<file path="src/rtl/two_one_serializer.sv">
// Word-to-bit serializer feeding a 2:1 mux: registered hold word and select.
// Define TWO_ONE_SER_PARITY_EN to append an even-parity beat to every frame.
module two_one_serializer #(
    parameter int W     = 2,
    parameter int SEL_W = (W > 1) ? $clog2(W) : 1
) (
    input  logic             clk,
    input  logic             rst,
    input  logic             in_valid,
    output logic             in_ready,
    input  logic [W-1:0]     in_data,
    output logic             out_valid,
    input  logic             out_ready,
    output logic             out_bit,
    output logic [SEL_W-1:0] sel,
    output logic [W-1:0]     hold,
    output logic             out_last
);

    localparam logic [1:0] ST_IDLE   = 2'd0;
    localparam logic [1:0] ST_SHIFT  = 2'd1;
`ifdef TWO_ONE_SER_PARITY_EN
    localparam logic [1:0] ST_PARITY = 2'd2;
`endif
    localparam logic [SEL_W-1:0] SEL_MAX = SEL_W'(W - 1);

    logic [1:0]       state_q, state_d;
    logic [SEL_W-1:0] sel_q, sel_d;
    logic [W-1:0]     hold_q, hold_d;
    logic             beat;
    logic             accept;

    assign out_valid = (state_q != ST_IDLE);
    assign sel       = sel_q;
    assign hold      = hold_q;

    always_comb begin
        out_bit  = 1'b0;
        out_last = 1'b0;
        if (state_q == ST_SHIFT) begin
            out_bit = hold_q[sel_q];
`ifndef TWO_ONE_SER_PARITY_EN
            out_last = (sel_q == SEL_MAX);
`endif
        end
`ifdef TWO_ONE_SER_PARITY_EN
        if (state_q == ST_PARITY) begin
            out_bit  = ^hold_q;
            out_last = 1'b1;
        end
`endif
    end

    // A new word may load in the same cycle the final beat leaves.
    assign in_ready = (state_q == ST_IDLE) || (out_valid && out_ready && out_last);
    assign beat     = out_valid && out_ready;
    assign accept   = in_valid && in_ready;

    always_comb begin
        state_d = state_q;
        sel_d   = sel_q;
        hold_d  = hold_q;
        if (accept) begin
            hold_d  = in_data;
            sel_d   = '0;
            state_d = ST_SHIFT;
        end else if (beat) begin
            if (out_last) begin
                state_d = ST_IDLE;
                sel_d   = '0;
            end
`ifdef TWO_ONE_SER_PARITY_EN
            else if (state_q == ST_SHIFT && sel_q == SEL_MAX) begin
                state_d = ST_PARITY;
            end
`endif
            else begin
                sel_d = sel_q + SEL_W'(1);
            end
        end
    end

    always_ff @(posedge clk) begin
        if (rst) begin
            state_q <= ST_IDLE;
            sel_q   <= '0;
            hold_q  <= '0;
        end else begin
            state_q <= state_d;
            sel_q   <= sel_d;
            hold_q  <= hold_d;
        end
    end

endmodule

</file>
<file path="config.mk">
export PLATFORM = ihp-sg13g2
export DESIGN_NAME = two_one_serializer
export DESIGN_NICKNAME = d
export VERILOG_FILES = /design/src/rtl/two_one_serializer.sv
export SDC_FILE = /design/constraint.sdc
export NUM_CORES = 1
export LEC_CHECK = 0
export ABC_AREA = 0
export BUFFER_PORTS_ARGS = -buffer_cell sg13g2_buf_1
export CORE_AREA = 20 20 83 86
export CTS_BUF_LIST = sg13g2_buf_8
export CTS_CLUSTER_SIZE = 4
export DETAILED_ROUTE_END_ITERATION = 8
export DIE_AREA = 0 0 103 106
export PLACE_DENSITY = 0.3
export SYNTH_ARGS = -nofsm -noshare
export SYNTH_HDL_FRONTEND = slang
export SYNTH_SLANG_ARGS = --single-unit
</file>
<file path="constraint.sdc">
create_clock -name clk -period 1 [get_ports clk]
set_clock_uncertainty 0.1 [all_clocks]
set_input_delay 0.1 -clock clk [delete_from_list [all_inputs] [get_ports clk]]
set_output_delay 0.1 -clock clk [all_outputs]
set_load 0.02 [all_outputs]
</file>
== Word level (Yosys, flattened, before mapping) ==
Index checks and enable logic that the tools add are counted.

* Multiply operators: 0
* Equal/unequal tests: 0
* Shift operators: 0
* Divide/modulo/power cells: 0
* Add/subtract/negate cells: 1
* Bitwise operators: 0
* Reduce and logical (&&, ||, !) cells: 9
* Muxes and demuxes: 8
* $lt $le $gt $ge: 1

{| class="wikitable"
|+ Operators by type and width
! kind !! count
|-
| two-way mux 1 bit || 8
|-
| nonzero test 2 bit || 2
|-
| logical AND 1 bit || 3
|-
| zero test 2 bit || 1
|-
| < comparator 1 x 2 -> 1 bit (second input constant) || 1
|-
| AND reduction 2 bit || 1
|-
| OR reduction 2 bit || 1
|-
| adder 1 bit (second input constant) || 1
|-
| logical OR 1 bit || 1
|}

* Output and inout bits: 7
* Memories kept: 0
* Word-level logic and storage cells: 22
* Bits in read-only memories: 0
* Memory bits (writable): 0
* Bits in latches: 0
* Input bits: 6
* Register bits: 4

== Logic depth before layout (Yosys ltp) ==
Gate-level depths: netlist (run 1).

* Depth after elaboration: 6
* Gate-level depth with buffers: 3
* Gate-level depth less buffers: 3

== Worst setup path before layout (run 1) ==
No wires, ideal clock.

* Path type: register to register
* From: register sel_q, in the netlist sel
* To: register hold_q[0], in the netlist hold[0]
* Library setup time: 0.122 ns
* Data arrival time: 0.605 ns
* Setup slack: 0.173 ns
* Path buffers: 0
* Period minus slack after synthesis: 0.827 ns
* Stages on the path, launching flop included: 4
* Required time: 0.778 ns
* Path through: dfrbpq_1 -> nand2_2 -> a21oi_2 -> mux2_1

* Word-level cells in the longest chain between the ends: 4

{| class="wikitable"
|+ Ends and longest elaborated chain
! element !! RTL line !! RTL
|-
| start: declaration || 28 || <nowiki>logic [SEL_W-1:0] sel_q, sel_d;</nowiki>
|-
| start signal: assignment || 90 || <nowiki>sel_q <= sel_d;</nowiki>
|-
| two-way mux 1 bit || 40 || <nowiki>if (state_q == ST_SHIFT) begin</nowiki>
|-
| logical AND 1 bit || 55 || <nowiki>assign in_ready = (state_q == ST_IDLE) || (out_valid && out_ready && out_last);</nowiki>
|-
| logical OR 1 bit || 55 ||
|-
| logical AND 1 bit || 57 || <nowiki>assign accept = in_valid && in_ready;</nowiki>
|-
| end signal: assignment || 91 || <nowiki>hold_q <= hold_d;</nowiki>
|-
| end: declaration || 29 || <nowiki>logic [W-1:0] hold_q, hold_d;</nowiki>
|}

No other way between the ends.
A chain may end at the register's enable or synchronous reset.

== Worst setup path in the final report (run 1) ==
* From: register sel_q, in the netlist sel
* To: output out_bit

* Word-level cells in the longest chain between the ends: 3

{| class="wikitable"
|+ Ends and longest elaborated chain
! element !! RTL line !! RTL
|-
| two-way mux 1 bit (implied by the code) (2 in a row) || 41 || <nowiki>out_bit = hold_q[sel_q];</nowiki>
|-
| two-way mux 1 bit || 40 ||
|-
| end: declaration || 14 || <nowiki>output logic out_bit,</nowiki>
|}

No other way between the ends. The select of a mux whose other input is x is not followed.

==> results of run 1 <==
## power groups by stage
stage | Sequential (mW) | Combinational (mW) | Clock (mW)
detailed placement | 0.238 | 0.0498 | 0
global route | 0.238 | 0.0552 | 0.296
CTS | 0.236 | 0.0500 | 0.283
global placement | 0.238 | 0.0504 | 0
finish | 0.236 | 0.0494 | 0.277
floorplan | 0.241 | 0.0263 | 0
## state kept, by name (all words and copies together), names as in the netlist
name	flops
sel	1
state_q	1
hold	2
## cell usage after synthesis, drive strengths merged
library cell	instances
a21oi	2
a22oi	1
and2	2
dfrbpq	4
inv	1
mux2	3
nand2	2
nor2	1
nor2b	5
tiehi	1
xor2	1
## logic make-up after synthesis
group,Yosys count
simple gates,10
flops,4
compound gates,3
mux,3
xor+xnor,1
buf+inv,1
other cells,1
## routing by layer
metal,vias up,global-route usage,part of all wire
Metal5,-,0,0
Metal2,85,0.0248,0.30
Metal1,111,-,-
Metal3,0,0.0346,0.70
Metal4,0,0,0
## metrics by stage
| stage | util | worst slack, ns |
|---|---|---|
| after floorplan | - | 0.173 |
| after global placement | 0.136 | 0.178 |
| after detailed placement | 0.136 | 0.169 |
| after CTS | 0.155 | 0.0386 |
| after global routing | 0.155 | 0.00674 |
| final | 0.155 | 0.0551 |
## area by class of cell
class | count | area [sq um]
Clock buffer | 3 | 70.8
Fill cell | 292 | 3190
Inverter | 1 | 7.26
Multi-Input combinational cell | 17 | 194
Sequential cell | 4 | 196
Tie cell | 4 | 29.0
Timing Repair Buffer | 12 | 87.1
## layout by cell type, fill, tap and decap left out, drive strengths merged
master / n
nand2: 2
inv: 1
xor2: 1
tiehi: 4
nor2: 1
nor2b: 5
a22oi: 1
and2: 2
buf: 15
a21oi: 2
dfrbpq: 4
mux2: 3
## worst min-delay path by stage
stage	start	endpoint	slack (ns)	cells after the start
2_1_floorplan	rst	state_q[0]$_SDFFE_PP0P_	0.05	1
4_1_cts	in_valid	state_q[0]$_SDFFE_PP0P_	0.08	3
5_1_grt	in_valid	state_q[0]$_SDFFE_PP0P_	0.09	3
3_5_place_dp	in_valid	state_q[0]$_SDFFE_PP0P_	0.20	3
3_3_place_gp	in_valid	state_q[0]$_SDFFE_PP0P_	0.20	3
6_report	in_valid	state_q[0]$_SDFFE_PP0P_	0.08	3
## worst max-delay path, stage by stage, from the launching register on
cell and delay, ns:
dfrbpq_1 0.24, mux2_2 0.21, and2_1 0.08, buf_1 0.11
==> flow_summary.json, run 1 <==
{
  "outcome": "completed",
  "critPathKind": "flop to output port",
  "critPathCapture": "out_bit",
  "cts_tree": "built",
  "cp-startpoint": "sel$_SDFFE_PP0P_",
  "route.metal4.wl_um": 0,
  "cts_made_buffers": 3,
  "rsz0062_at_grt": "false",
  "p_clk_frac": 0.493,
  "worstMarginPinSlew_ns": 0.124,
  "dp_cells": 38,
  "clk_pin_slew_worst_paths_ns": 0.02,
  "die_h_um": 106,
  "first_pass_iters": 2,
  "ff2ff_path_depth": 3,
  "hold_viol": 0,
  "netlist_instances": 23,
  "synth_xor_area_frac": 0.0359,
  "rows": 16,
  "drt_wl_total_um": 945,
  "dieWidth_um": 103,
  "wl_metal3_um": 665,
  "drt_iter0_drc": 1,
  "rr_startpoint": "sel$_SDFFE_PP0P_",
  "cts_resized": 0,
  "vias_per_cell": 4.78,
  "ys_seq_area_frac": 0.484,
  "io_pins": 13,
  "syn_area_sq_um": 405,
  "cts_hold_buf": 0,
  "syn_to_final_growth_pct": 44.4,
  "synth_comb_area_leader": "simple AND/OR/NAND/NOR gates",
  "antenna_cells": 0,
  "port_buffers": 12,
  "synthMuxAreaShare": 0.139,
  "syn_area_per_cell_sq_um": 17.6,
  "peakVddDrop_uv": 3950,
  "intPower_uw": 471,
  "start_util": 0.107,
  "gr-total-overflow": 0,
  "slew_headroom": 0.951,
  "drt-metal2-wl_um": 279,
  "htreeDepth": 1,
  "synth_cell_types": 14,
  "cts_root_buf": "buf_8",
  "synthSimpleGateAreaFrac": 0.220,
  "synth_compound_area_frac": 0.0851,
  "grt_max_degree": 8,
  "p_sw_frac": 0.163,
  "drtAntennaViolNets": 0,
  "fin_tns_setup_ns": 0,
  "drv_fanout": 0,
  "comb_power_share": 0.088,
  "fin_crit_sh": 0.945,
  "cp-end-kind": "output port",
  "stdcell_area_sq_um": 584,
  "clock_path_buffers": 2,
  "fin_cells": 41,
  "finalNetCount": 49,
  "tap_cells": 0,
  "cp-start-kind": "flop",
  "final-setup-viol-count": 0,
  "die_area_sq_um": 10900,
  "gp_congestion": 0.522,
  "slew_viol_final": 0,
  "drive_gt1_frac": 0.171,
  "cellLeakagePower_nw": 199,
  "grt_pass1_vias": 234,
  "insertion_delay_ns": 0.12,
  "cts_setup_buffers": 0,
  "grt_util_all_layers": 0.0153,
  "synth_top_area_share": 0.484,
  "route.vias.total": 196,
  "ys_warn_count": 1,
  "p_sw_uw": 91.5,
  "yosys.area.top_type": "dfrbpq_1",
  "core_sq_um": 3770,
  "reg2reg_slack_ns": 0.18,
  "r2r-end": "hold[0]$_SDFFE_PP0P_",
  "holdCritPathClass": "input pin to flop",
  "critical_path_arrival_ns": 0.74,
  "cp_max_fo": 6,
  "hold-worst-slack_ns": 0.0791,
  "wire_per_inst_um": 23.0,
  "timing.fmax_mhz": 1060,
  "drv_cap": 0,
  "final.min_clock_period_ns": 0.945,
  "yosys-top-cells-area": "dfrbpq_1 (48%), nor2b_1 (11%), mux2_1 (9.0%)",
  "synth-seq-cells": 4,
  "clock_sinks": 4,
  "finalPower_uw": 563,
  "powerDensity_nw_per_um2": 963,
  "antenna_found_initial": 0,
  "seq_power_share": 0.419,
  "grt_pass1_wl_mm": 1.53,
  "placed_cell_area_sq_um": 513,
  "cp.required_ns": 0.80,
  "drc": 0
}
Power figures use the tool's default switching activity.
==> inputs of run 2 (changes only) <==
--- a/config.mk
+++ b/config.mk
@@ -7,11 +7,11 @@
 export LEC_CHECK = 0
 export ABC_AREA = 0
 export BUFFER_PORTS_ARGS = -buffer_cell sg13g2_buf_1
-export CORE_AREA = 20 20 83 86
+export CORE_AREA = 25 25 88 91
 export CTS_BUF_LIST = sg13g2_buf_8
 export CTS_CLUSTER_SIZE = 4
 export DETAILED_ROUTE_END_ITERATION = 8
-export DIE_AREA = 0 0 103 106
+export DIE_AREA = 0 0 113 116
 export PLACE_DENSITY = 0.3
 export SYNTH_ARGS = -nofsm -noshare
 export SYNTH_HDL_FRONTEND = slang
==> flow_summary.json, run 2 (synthesized netlist as in run 1, its figures left out) <==
{
  "fin_tns_setup_ns": 0,
  "cellLeakagePower_nw": 214,
  "clk_pin_slew_worst_paths_ns": 0.02,
  "finalNetCount": 49,
  "drt-metal2-wl_um": 586,
  "final_core_util": 0.146,
  "cts_root_buf": "buf_8",
  "cts_setup_buffers": 0,
  "port_buffers": 12,
  "cts_made_buffers": 3,
  "critPathKind": "flop to output port",
  "powerDensity_nw_per_um2": 958,
  "cts_tree": "built",
  "gr-total-overflow": 0,
  "pre_cts_ws_ns": 0.165,
  "final_cell_mix": "buf_1 (12), nor2b_1 (5), dfrbpq_1 (4), tiehi (4), buf_8 (3)",
  "critPathBufInv": 1,
  "cp-end-kind": "output port",
  "cp_max_fo": 6,
  "outcome": "completed",
  "tap_cells": 0,
  "drive_gt1_frac": 0.171,
  "cts_hold_buf": 0,
  "worstMarginPinSlew_ns": 0.129,
  "drt_iter0_drc": 13,
  "cp-start-kind": "flop",
  "clock_path_buffers": 2,
  "grt_pass1_vias": 222,
  "rows": 17,
  "path_cells": "mux2_2, and2_1, buf_1",
  "drv_fanout": 0,
  "slew_headroom": 0.949,
  "slowest_delay_ns": 0.24,
  "die_h_um": 116,
  "htreeDepth": 1,
  "worstSetupPathDepth": 3,
  "final.min_clock_period_ns": 0.954,
  "final_common_cell": "buf_1",
  "wl_metal3_um": 436,
  "final-setup-viol-count": 0,
  "stdcell_area_sq_um": 584,
  "drc": 0,
  "grt_pass1_wl_mm": 1.53,
  "ff2ff_path_depth": 3,
  "insertion_delay_ns": 0.12,
  "vias_per_cell": 4.49,
  "maxUsedRoutingLayer": "Metal3",
  "timing.fmax_mhz": 1050,
  "route.metal4.wl_um": 0,
  "slew_viol_final": 0,
  "io_pins": 13,
  "drtAntennaViolNets": 0,
  "critical-path-top-delay-family": "flip-flops",
  "rsz0062_at_grt": "false",
  "critical_path_arrival_ns": 0.75,
  "dieWidth_um": 113,
  "gp_congestion": 0.488,
  "syn_to_final_growth_pct": 44.4,
  "hold_viol": 0,
  "first_pass_iters": 3,
  "route.vias.total": 184,
  "core_sq_um": 4010,
  "drt_wl_total_mm": 1.02,
  "dp_hpwl_um": 909,
  "slowest_stage": "dfrbpq_1",
  "start_util": 0.101,
  "cts_resized": 0,
  "peakVddDrop_uv": 1050,
  "drv_cap": 0,
  "setup_slack_ns": 0.0459,
  "die_area_sq_um": 13100,
  "holdCritPathClass": "input pin to flop",
  "largest_reg_flops": 2,
  "antenna_found_initial": 0,
  "cp.required_ns": 0.80,
  "placed_cell_area_sq_um": 513,
  "clock_sinks": 4,
  "holdPathStages": 3,
  "antenna_cells": 0,
  "grt_util_all_layers": 0.0121,
  "wire_per_inst_um": 25.0,
  "grt_max_degree": 8,
  "fin_crit_sh": 0.954
}
-- run 2: cell counts in the layout (fill, tap and decap cells not counted) --
Identical to the previous run, type by type.
-- run 2: routing by layer --
layer	up-vias	track usage
Metal1	112	-
Metal2	72	0.0295
Metal3	0	0.0199
Metal4	0	0
Metal5	-	0
-- run 2: area by class of cell --
cell class / count / area (sq um)
Fill cell: 314 / 3430
Sequential cell: 4 / 196
Multi-Input combinational cell: 17 / 194
Clock buffer: 3 / 70.8
Timing Repair Buffer: 12 / 87.1
Inverter: 1 / 7.26
Tie cell: 4 / 29.0
-- run 2: worst paths after layout --
path / from / to / slack, ns
setup / recovery: sel$_SDFFE_PP0P_ / out_bit / 0.05
hold reg to reg: state_q[0]$_SDFFE_PP0P_ / sel$_SDFFE_PP0P_ / 0.29
setup reg to reg: sel$_SDFFE_PP0P_ / hold[1]$_SDFFE_PP0P_ / 0.17
hold / removal: in_valid / state_q[0]$_SDFFE_PP0P_ / 0.08
-- run 2: metrics by stage --
step | cells | power, mW | hold WS, ns
after floorplan | 26 | 0.268 | 0.0527
after global placement | 38 | 0.289 | 0.205
after detailed placement | 38 | 0.289 | 0.205
after CTS | 41 | 0.568 | 0.0809
after global routing | 41 | 0.585 | 0.101
final | 41 | 0.560 | 0.0809
-- run 2: power by group --
| group | switching [mW] | internal [mW] |
|---|---|---|
| combinational | 0.0262 | 0.0231 |
| sequential | 0.00723 | 0.229 |
| clock | 0.0550 | 0.219 |
-- run 2: worst reg2reg max path: stages (launching register included) --
cell and delay [ns]:
dfrbpq_1 0.24, nand2_2 0.08, a21oi_2 0.11, mux2_1 0.18
==> inputs of run 3 (changes only) <==
--- a/config.mk
+++ b/config.mk
@@ -12,6 +12,7 @@
 export CTS_CLUSTER_SIZE = 4
 export DETAILED_ROUTE_END_ITERATION = 8
 export DIE_AREA = 0 0 113 116
+export GPL_TIMING_DRIVEN = 0
 export PLACE_DENSITY = 0.3
 export SYNTH_ARGS = -nofsm -noshare
 export SYNTH_HDL_FRONTEND = slang
==> flow_summary.json, run 3 (synthesized netlist as in run 1, its figures left out) <==
{
  "outcome": "completed",
  "io_pins": 13,
  "final_cell_mix": "buf_1 (12), nor2b_1 (5), tiehi (4), buf_8 (3), dfrbpq_1 (3)",
  "cp-end-kind": "output port",
  "timing.fmax_mhz": 1100,
  "dieWidth_um": 113,
  "p_sw_uw": 92.6,
  "antenna_cells": 0,
  "critPathKind": "flop to output port",
  "wire_per_inst_um": 24.7,
  "final.min_clock_period_ns": 0.913,
  "die_area_sq_um": 13100,
  "drt-metal2-wl_um": 599,
  "critPathBufInv": 1,
  "drc": 0,
  "maxUsedRoutingLayer": "Metal3",
  "tap_cells": 0,
  "critical_path_arrival_ns": 0.71,
  "cts_root_buf": "buf_8",
  "largest_reg_flops": 2,
  "final-setup-viol-count": 0,
  "route.vias.total": 176,
  "cellLeakagePower_nw": 214,
  "gp_congestion": 0.491,
  "fin_tns_setup_ns": 0,
  "cts_tree": "built",
  "drt_wl_total_mm": 1.01,
  "htreeDepth": 1,
  "cp.required_ns": 0.80,
  "cts_made_buffers": 3,
  "rsz0062_at_grt": "false",
  "slowest_delay_ns": 0.22,
  "peakVddDrop_uv": 1760,
  "core_sq_um": 4010,
  "grt_max_degree": 8,
  "clock_sinks": 4,
  "slew_headroom": 0.949,
  "finalNetCount": 49,
  "drtAntennaViolNets": 0,
  "route.metal4.wl_um": 0,
  "slowest_stage": "dfrbpq_2",
  "vias_per_cell": 4.29,
  "r2r-end": "hold[1]$_SDFFE_PP0P_",
  "grt_util_all_layers": 0.0122,
  "comb_power_share": 0.087,
  "cp-start-kind": "flop",
  "reg2reg_slack_ns": 0.22,
  "start_util": 0.101,
  "nFillCells": 313,
  "grt_pass1_vias": 202,
  "gr-total-overflow": 0,
  "cp_max_fo": 6,
  "holdCritPathClass": "input pin to flop",
  "final_common_cell": "buf_1",
  "clk_pin_slew_worst_paths_ns": 0.02,
  "powerDensity_nw_per_um2": 963,
  "grt_pass1_wl_mm": 1.51,
  "drt_iter0_drc": 4,
  "drv_fanout": 0,
  "cp-startpoint": "sel$_SDFFE_PP0P_",
  "ff2ff_path_depth": 3,
  "seq_power_share": 0.419,
  "port_buffers": 12,
  "die_h_um": 116,
  "final_core_util": 0.146,
  "intPower_uw": 472,
  "dp_hpwl_um": 876,
  "first_pass_iters": 4,
  "path_cells": "mux2_2, and2_1, buf_1",
  "rr_startpoint": "sel$_SDFFE_PP0P_",
  "insertion_delay_ns": 0.12,
  "p_sw_frac": 0.164,
  "slew_viol_final": 0,
  "holdPathStages": 3,
  "worstMarginPinSlew_ns": 0.128,
  "wl_metal3_um": 414,
  "drv_cap": 0,
  "hold_viol": 0,
  "min_to": "state_q[0]$_SDFFE_PP0P_",
  "fin_crit_sh": 0.913,
  "antenna_found_initial": 0,
  "rows": 17,
  "critical-path-top-delay-family": "flip-flops",
  "min-delay-start": "in_valid",
  "syn_to_final_growth_pct": 44.8,
  "clock_path_buffers": 2,
  "p_clk_frac": 0.494,
  "drive_gt1_frac": 0.195
}
run 3: changes by cell type in the layout (fill, tap and decap cells not counted):
cell,change
dfrbpq_2,+1
dfrbpq_1,-1
run 3: how the worst max path moves through the flow:
| stage | cells past startpoint | endpoint | slack (ns) |
|---|---|---|---|
| final | 3 | out_bit | 0.09 |
| after global routing | 3 | out_bit | 0.04 |
| after CTS | 3 | out_bit | 0.02 |
| after detailed placement | 3 | out_bit | 0.16 |
| after global placement | 3 | hold[0]$_SDFFE_PP0P_ | 0.16 |
| after floorplan | 3 | hold[0]$_SDFFE_PP0P_ | 0.17 |
run 3: final cells by class:
cell class,instances,area (sq um),share of cell area
sequential,4,198,0.337
tie,4,29.0,0.0495
inverter,1,7.26,0.0124
clock buffer,3,70.8,0.121
timing repair buffer,12,87.1,0.149
multi-input combinational,17,194,0.331
run 3: routing by layer:
layer   up-vias  track usage
Metal3        0       0.0176
Metal1      111            -
Metal4        0            0
Metal2       65       0.0327
Metal5        -            0
run 3: power by group through the flow:
stage	combinational, mW	clock [mW]	sequential (mW)
2_1_floorplan	0.0263	0	0.241
3_3_place_gp	0.0509	0	0.238
3_5_place_dp	0.0508	0	0.238
4_1_cts	0.0511	0.285	0.237
5_1_grt	0.0555	0.296	0.239
6_report	0.0490	0.279	0.237
run 3: what timing repair did:
item	in CTS	in global routing
resized for setup	0	1
endpoints found under the setup margin	0	1
hold buffers	0	0
setup buffers	0	0
run 3: stage by stage:
step	worst slack (ns)	hold slack, ns	power (mW)	instances	instance area (sq um)
after floorplan	0.173	0.0527	0.268	26	426
after global placement	0.157	0.204	0.289	38	513
after detailed placement	0.159	0.202	0.289	38	513
after CTS	0.0167	0.0758	0.572	41	584
after global routing	0.0353	0.0976	0.590	41	586
final	0.0869	0.0740	0.565	41	586
run 3: tightest hold or removal path: stages:
cell,delay [ns]
buf_1,0.06
inv_2,0.04
a21oi_1,0.05
